===== src/rtl/rsa_pack_prep.sv =====
// -----------------------------------------------------------------------------
// rsa_pack_prep
//
// Pre-processing stage in front of the Montgomery exponentiator. Accepts one
// {msg, key, modulus} request and computes base = 2^(2*MOD_WIDTH) mod modulus.
// Each step doubles x and conditionally subtracts the modulus. The
// {base, msg, key, modulus} bundle is then presented on a valid/ready output.
// Only one request is in flight at a time.
//
// Parameters
//   MOD_WIDTH  key/modulus width in bits (default 256)
//
// Ports
//   clk      in   clock, rising edge
//   rst      in   synchronous active-high reset
//   i_valid  in   request valid
//   i_ready  out  stage idle, can accept a request
//   i_in     in   {msg, key, modulus}, msg in the MSBs
//   o_valid  out  result bundle valid
//   o_ready  in   downstream accepts the bundle
//   o_out    out  {base, msg, key, modulus}, base in the MSBs
//   o_err    out  modulus rejected (meaningful only while o_valid)
//
// Build option
//   RSA_PREP_MOD_CHECK_EN  reject even moduli and moduli < 3 at accept. A
//                          rejected request is reported one cycle later with
//                          base = 0 and o_err = 1. When undefined, o_err is 0
//                          and every request runs the full computation.
// -----------------------------------------------------------------------------
module rsa_pack_prep #(
    parameter int MOD_WIDTH = 256
) (
    input  logic                   clk,
    input  logic                   rst,
    input  logic                   i_valid,
    output logic                   i_ready,
    input  logic [3*MOD_WIDTH-1:0] i_in,
    output logic                   o_valid,
    input  logic                   o_ready,
    output logic [4*MOD_WIDTH-1:0] o_out,
    output logic                   o_err
);

    localparam int CNT_W = $clog2(2*MOD_WIDTH+1);
    localparam logic [CNT_W-1:0] CNT_LAST = CNT_W'(2*MOD_WIDTH-1);

    localparam logic [1:0] IDLE = 2'd0;
    localparam logic [1:0] CALC = 2'd1;
    localparam logic [1:0] OUT  = 2'd2;

    logic [1:0]           state_q, state_d;
    logic [MOD_WIDTH-1:0] msg_q, msg_d;
    logic [MOD_WIDTH-1:0] key_q, key_d;
    logic [MOD_WIDTH-1:0] mod_q, mod_d;
    logic [MOD_WIDTH-1:0] x_q, x_d;
    logic [CNT_W-1:0]     cnt_q, cnt_d;

    logic [MOD_WIDTH:0]   t;
    logic [MOD_WIDTH-1:0] diff;
    logic [MOD_WIDTH-1:0] in_mod;

`ifdef RSA_PREP_MOD_CHECK_EN
    logic err_q, err_d;
`endif

    assign in_mod = i_in[MOD_WIDTH-1:0];
    assign t      = {x_q, 1'b0};
    // Low bits of (t - modulus) only depend on the low bits of t.
    assign diff   = t[MOD_WIDTH-1:0] - mod_q;

    always_comb begin
        state_d = state_q;
        msg_d   = msg_q;
        key_d   = key_q;
        mod_d   = mod_q;
        x_d     = x_q;
        cnt_d   = cnt_q;
`ifdef RSA_PREP_MOD_CHECK_EN
        err_d   = err_q;
`endif
        case (state_q)
            IDLE: begin
                if (i_valid) begin
                    msg_d   = i_in[3*MOD_WIDTH-1:2*MOD_WIDTH];
                    key_d   = i_in[2*MOD_WIDTH-1:MOD_WIDTH];
                    mod_d   = in_mod;
                    // Start from 1 mod N so that N == 1 reduces to base 0;
                    // plain doubling would otherwise keep x stuck at 1.
                    x_d     = (in_mod == MOD_WIDTH'(1)) ? '0 : MOD_WIDTH'(1);
                    cnt_d   = '0;
                    state_d = CALC;
`ifdef RSA_PREP_MOD_CHECK_EN
                    err_d   = ~in_mod[0] || (in_mod < MOD_WIDTH'(3));
`endif
                end
            end
            CALC: begin
                x_d   = (t >= {1'b0, mod_q}) ? diff : t[MOD_WIDTH-1:0];
                cnt_d = cnt_q + CNT_W'(1);
                if (cnt_q == CNT_LAST) state_d = OUT;
`ifdef RSA_PREP_MOD_CHECK_EN
                if (err_q) begin
                    x_d     = '0;
                    state_d = OUT;
                end
`endif
            end
            OUT: begin
                if (o_ready) state_d = IDLE;
            end
            default: state_d = IDLE;
        endcase
    end

    always_ff @(posedge clk) begin
        if (rst) begin
            state_q <= IDLE;
            msg_q   <= '0;
            key_q   <= '0;
            mod_q   <= '0;
            x_q     <= '0;
            cnt_q   <= '0;
`ifdef RSA_PREP_MOD_CHECK_EN
            err_q   <= 1'b0;
`endif
        end else begin
            state_q <= state_d;
            msg_q   <= msg_d;
            key_q   <= key_d;
            mod_q   <= mod_d;
            x_q     <= x_d;
            cnt_q   <= cnt_d;
`ifdef RSA_PREP_MOD_CHECK_EN
            err_q   <= err_d;
`endif
        end
    end

    assign i_ready = (state_q == IDLE);
    assign o_valid = (state_q == OUT);
    assign o_out   = {x_q, msg_q, key_q, mod_q};
`ifdef RSA_PREP_MOD_CHECK_EN
    assign o_err   = err_q;
`else
    assign o_err   = 1'b0;
`endif

endmodule

===== config.mk =====
export PLATFORM = asap7
export DESIGN_NAME = rsa_pack_prep
export DESIGN_NICKNAME = d
export VERILOG_FILES = /design/src/rtl/rsa_pack_prep.sv
export SDC_FILE = /design/constraint.sdc
export NUM_CORES = 2
export LEC_CHECK = 0
export BUFFER_PORTS_ARGS = -buffer_cell BUFx2_ASAP7_75t_R
export CAP_MARGIN = 20
export CELL_PAD_IN_SITES_DETAIL_PLACEMENT = 1
export CELL_PAD_IN_SITES_GLOBAL_PLACEMENT = 2
export CORE_AREA = 1.5 1.5 59.3 59.5
export CORNER = BC
export CTS_CLUSTER_SIZE = 8
export DETAILED_ROUTE_END_ITERATION = 10
export DIE_AREA = 0 0 60.8 61
export PLACE_DENSITY = 0.87
export SLEW_MARGIN = 20
export SYNTH_ARGS = -nofsm -noshare
export SYNTH_HDL_FRONTEND = slang
export SYNTH_SLANG_ARGS = --single-unit
export TNS_END_PERCENT = 5

===== constraint.sdc =====
# times in ps, capacitances in fF
create_clock -name clk -period 530 [get_ports clk]
set_clock_uncertainty 5 [all_clocks]
set_input_delay 26.5 -clock clk [delete_from_list [all_inputs] [get_ports clk]]
set_output_delay 26.5 -clock clk [all_outputs]
set_load 3 [all_outputs]

After elaboration in Yosys (flattened, before gate mapping)
Index checks and enable logic that the tools add are counted.
{ "op_classes": {"n_eq_ne": 7, "addsub": 2, "n_reduce_logical": 5, "mux": 10, "order_cmp": 1} }
{ "op_table": {"columns": ["cell", "count"], "rows": [
  ["2-to-1 mux 256 bit", 2],
  ["one-hot mux 256 bit (2 select lines)", 1],
  ["greater-or-equal comparator 257 x 256 -> 1 bit", 1],
  ["== test 256 x 1 -> 1 bit, second input constant", 1],
  ["subtractor 256 bit", 1],
  ["one-hot mux 10 bit (2 select lines)", 1],
  ["adder 10 x 1 -> 10 bit, second input constant", 1],
  ["== test 10 x 9 -> 1 bit, second input constant", 1],
  ["2-to-1 mux 10 bit", 1],
  ["2-to-1 mux 2 bit", 3],
  ["one-hot mux 2 bit (3 select lines)", 1],
  ["inequality test 2 bit, second input constant", 2],
  ["AND reduction 2 bit", 2],
  ["AND reduction 3 bit", 1],
  ["== test 2 x 1 -> 1 bit, second input constant", 1],
  ["== test 2 bit, second input constant", 1],
  ["logical NOT 2 bit", 1],
  ["inequality test 2 x 1 -> 1 bit, second input constant", 1],
  ["nonzero test 2 bit", 1],
  ["2-to-1 mux 1 bit", 1]
]} }
{ "word_totals": {"wordCells": 31, "input_bits": 772, "output_inout_bits": 1027, "reg_bits": 1036} }

Depth between registers and ports, before layout
{ "depth": {"word_depth": 4, "ltp_mapped": 17, "ltp_nobuf": 16} }

Worst setup path after synthesis
Ideal clock, no wire load.
{ "synth_path": {"path_type": "register to register", "startpoint": "register x_q[0]", "endpoint": "register x_q[240]", "t_arrival_ps": 386.5, "path_slack_ps": 123.3, "path_buffers": 0, "setup_time_ps": 15.2, "required_ps": 509.8, "stages_incl_launch_ff": 17, "period_less_slack_ps": 406.7, "path_cell_list": "DFFHQNx1 > INVx1 > FAx1 > INVx1 > MAJx2 > AO211x2 > AND3x2 > AO221x1 > AND3x2 > OA211x2 > OA211x2 > AO21x1 > AO21x1 > AOI221x1 > OA21x2 > XNOR2x2 > OA211x2"} }
{ "synth_between": {"elab_chain_cells": 3, "elab_cells_between_ends": 4, "classes_between": "add/sub (1); order compare (1); mux (2)"} }
{ "synth_rtl": {"columns": ["element", "line_no", "source"], "rows": [
  ["start: declaration", "55", "logic [MOD_WIDTH-1:0] x_q, x_d;"],
  ["start signal: assignment", "121", "x_q <= '0;"],
  ["start signal: assignment", "131", "x_q <= x_d;"],
  ["subtractor 256 bit or greater-or-equal comparator 257 x 256 -> 1 bit (tied branches)", "69, 98", null],
  ["2-to-1 mux 256 bit (*)", "98", "x_d = (t >= {1'b0, mod_q}) ? diff : t[MOD_WIDTH-1:0];"],
  ["one-hot mux 256 bit (2 select lines) (*)", "81", "case (state_q)"]
]} }
Every way passes the cells marked *; elsewhere a longest branch is shown, timed or not.
A chain may end at the register's enable or synchronous reset.

Worst setup path after layout
{ "layout_path": {"startpoint": "register state_q[1]", "endpoint": "register msg_q[136]"} }
{ "layout_between": {"elab_chain_cells": 2} }
{ "layout_rtl": {"columns": ["element", "line_no", "source"], "rows": [
  ["start: declaration", "51", "logic [1:0] state_q, state_d;"],
  ["start signal: assignment", "127", "state_q <= state_d;"],
  ["logical NOT 2 bit", "81", null],
  ["AND reduction 2 bit (no source line)", null, null],
  ["end signal: assignment", "128", "msg_q <= msg_d;"],
  ["end: declaration", "52", "logic [MOD_WIDTH-1:0] msg_q, msg_d;"]
]} }
No other way between the ends.

==> impl_metrics.py <==
metrics = {
    "synthesis": {
        "synth_area_mm2": 0.00103,
        "synthTopCellsByArea": "DFFHQNx1, OA211x2, XNOR2x2",
        "syn-num-nets": 9349,
        "synth-seq-cells": 1036,
        "ys_top_cells_by_count": "INVx1, AND2x2, DFFHQNx1, OA211x2, OR2x2",
        "ys_warn_count": 1,
        "yosysSeqAreaShare_pct": 29.2,
        "yosysMostFrequentCell": "INVx1",
        "avgSynthCellArea_um2": 0.120,
        "yosysTopAreaCellShare_pct": 29.2,
        "synth.distinct_cells": 53,
        "ys.flop_type": "DFFHQNx1",
        "synth_top_cell_by_area": "DFFHQNx1",
        "async_flop_share_pct": 0,
        "synth_cells": 8576,
    },
    "timing": {
        "finalSetupViolCount": 0,
        "hold_viol": 1,
        "timing.slew.headroom_pct": 1.40,
        "rsz0062_at_grt": "no",
        "worst_pin_slew_ps": 316,
        "timing.hold.ws_ps": -0.164,
        "period_share_pct": 92.7,
        "slew_violations": 0,
        "min_period_ps": 491,
        "fmax_ghz": 2.03,
        "tns_ps": 0,
    },
    "drt": {
        "wire_per_inst_um": 4.73,
        "dr_wl_m3_um": 30200,
        "m4WireLength_um": 14600,
        "viasPerCell": 8.49,
        "finalWirelength_um": 71400,
        "wl_m2_um": 19300,
        "first_pass_iters": 5,
        "first_iter_violations": 2797,
        "ant_nets": 0,
        "vias": 128000,
        "route.detailed.drc": 0,
    },
    "clock_network": {
        "clk_latency_ps": 105,
        "cts_sinks": 1036,
        "clockBufferDepth": 4,
        "hold_buffers": 2175,
        "clockRootBuffer": "BUFx16f",
        "htreeDepth": 4,
        "postCtsSetupBuffers": 0,
        "cts_tree": "built",
        "numCtsBuffers": 151,
        "path_clk_slew_ps": 10,
        "ctsResizeCount": 0,
    },
    "grt": {
        "grt_pass1_vias": 98100,
        "grt_pass1_wl_um": 80000,
        "grt_use_total_pct": 18.9,
        "grt_max_degree": 173,
        "overflow": 0,
    },
    "finish": {
        "area_delta_synth_final_pct": 49.0,
        "nFillCells": 23400,
        "fin_nets": 15200,
        "final_core_util_pct": 46.1,
        "drive_gt1_share_pct": 69.2,
        "diodes": 0,
    },
    "worst_setup_path": {
        "max_stage_delay_ps": 82,
        "worst-path-max-fanout": 157,
        "path_class": "flip-flop to flip-flop",
        "cp_data_required_time_ps": 620,
        "cp_top_family": "simple AND/OR/NAND/NOR gates",
        "r2r-end": "msg_q[136]",
        "critical_path.cell_chain": "AND3x4, BUFx24, BUFx24, OR2x2, OA211x2, BUFx2",
        "worstSetupEndpointType": "flip-flop",
        "cp.arrival_ps": 581,
        "critPathMostFrequentCell": "BUFx24",
        "path_buf_inv": 3,
        "worst-r2r-setup-slack_ps": 39,
        "r2r_start": "state_q[1]",
        "startpoint_type": "flip-flop",
        "crit_slowest_cell": "DFFHQNx1",
        "rr_worst_depth": 6,
    },
    "die": {
        "core_mm2": 0.00334,
        "die_area_mm2": 0.00371,
        "die_w_um": 60.8,
        "fp.dieH_um": 61,
        "io_pins": 1799,
        "rows": 214,
        "initial_core_util_pct": 30.9,
    },
    "power_and_ir_drop": {
        "power-per-cell-area_mw_per_mm2": 9800,
        "power_leakage_nw": 1120,
        "finalPower_mw": 15.1,
        "ir_drop_v": 0.00628,
    },
    "run": {
        "maxCapViolations": 0,
    },
    "min_path": {
        "hold_depth": 6,
        "hp-start": "i_in[127]",
        "hold_class": "input port to flip-flop",
        "min_to": "mod_q[127]",
    },
    "placement": {
        "port_buffers": 1797,
        "dp_hpwl_um": 49100,
        "gp_congestion": 0.754,
    },
    "run_status": {
        "violations": "negative hold slack",
        "status": "finished, violations left",
    },
}
state kept, by name, indices dropped and copies added (netlist names):
register  cells
key_q       256
x_q         256
state_q       2
mod_q       256
cnt_q        10
msg_q       256
logic make-up (layout without fill, tap and decap cells):
| group | Yosys count | after routing | share of synthesized area (%) |
|---|---|---|---|
| DFF | 1036 | 1036 | 29.2 |
| buffers and inverters | 1500 | 7358 | 7.56 |
| adders and majority gates | 71 | 71 | 0.909 |
| AOI/OAI and AO/OA | 2616 | 2616 | 28.7 |
| xor gates and xnor gates | 651 | 651 | 10.2 |
| other | 1 | 1 | 0.00423 |
| and+or+nand+nor | 2701 | 2701 | 23.4 |
worst reg2reg max path: cells and delay by family, from the launching register on:
family	cells	stage delay, ps
simple gates	2	217
flops	1	82
compound gates	1	31
buf+inv	3	150
report_power, final:
group	leakage (nW)	total [mW]	switching (mW)	internal, mW
Clock	69.6	5.37	1.64	3.73
Sequential	168	3.64	0.263	3.37
Combinational	885	6.08	3.08	3.00
Total	1120	15.1	4.98	10.1
per-layer routing:
metal	global-route usage, %	vias to the layer above	part of all wire [%]
M1	-	41400	-
M2	35.5	68600	27
M3	32.6	14200	42
M4	17.5	3490	20
M5	8.21	230	9.0
M6	1.50	46	0.80
M7	0.0912	-	0.33
final cells by class:
class	instances	area (µm²)	area share [%]
well taps	644	18.8	1.22
multi-input cells	6039	653	42.4
clock inverters	9	3.65	0.237
tie cells	1	0.0437	0.00284
repair buffers	6093	448	29.1
flip-flops and latches	1036	302	19.6
clock buffers	154	64.8	4.21
inverters	1102	48.5	3.15
worst max path at each step:
stage / start / to / depth (start not counted)
finish: state_q[1] / msg_q[136] / 6
global route: x_q[18] / x_q[180] / 14
CTS: mod_q[38] / x_q[151] / 15
detailed placement: mod_q[5] / x_q[42] / 15
global placement: mod_q[5] / x_q[151] / 15
floorplan: x_q[0] / x_q[240] / 16
through the flow:
step	setup slack (ps)	area, µm²	cells
3_5_place_dp	62.0	1160	10700
3_3_place_gp	64.1	1160	10700
2_1_floorplan	123	1030	8576
6_report	38.5	1540	15100
4_1_cts	56.7	1390	13000
5_1_grt	19.6	1540	15100
placed cells by master (no fill, tap or decap), drive strengths merged, types with 15 or more instances in the layout:
cell type and count:
BUF 6247, INV 1103, AND2 1051, DFFHQN 1036, OA211 906, OR2 829
AO21 728, XNOR2 628, AO32 310, AND3 262, NAND2 225, OA21 161
AO221 136, AND4 109, AO22 108, AOI21 93, OR3 72, MAJ 70
OAI21 63, OR4 52, OR5 35, NOR2 34, OA31 29, XOR2 23
AOI211 22, AOI221 17, NAND3 17, AO31 15
(Power assumes the default switching activity.)
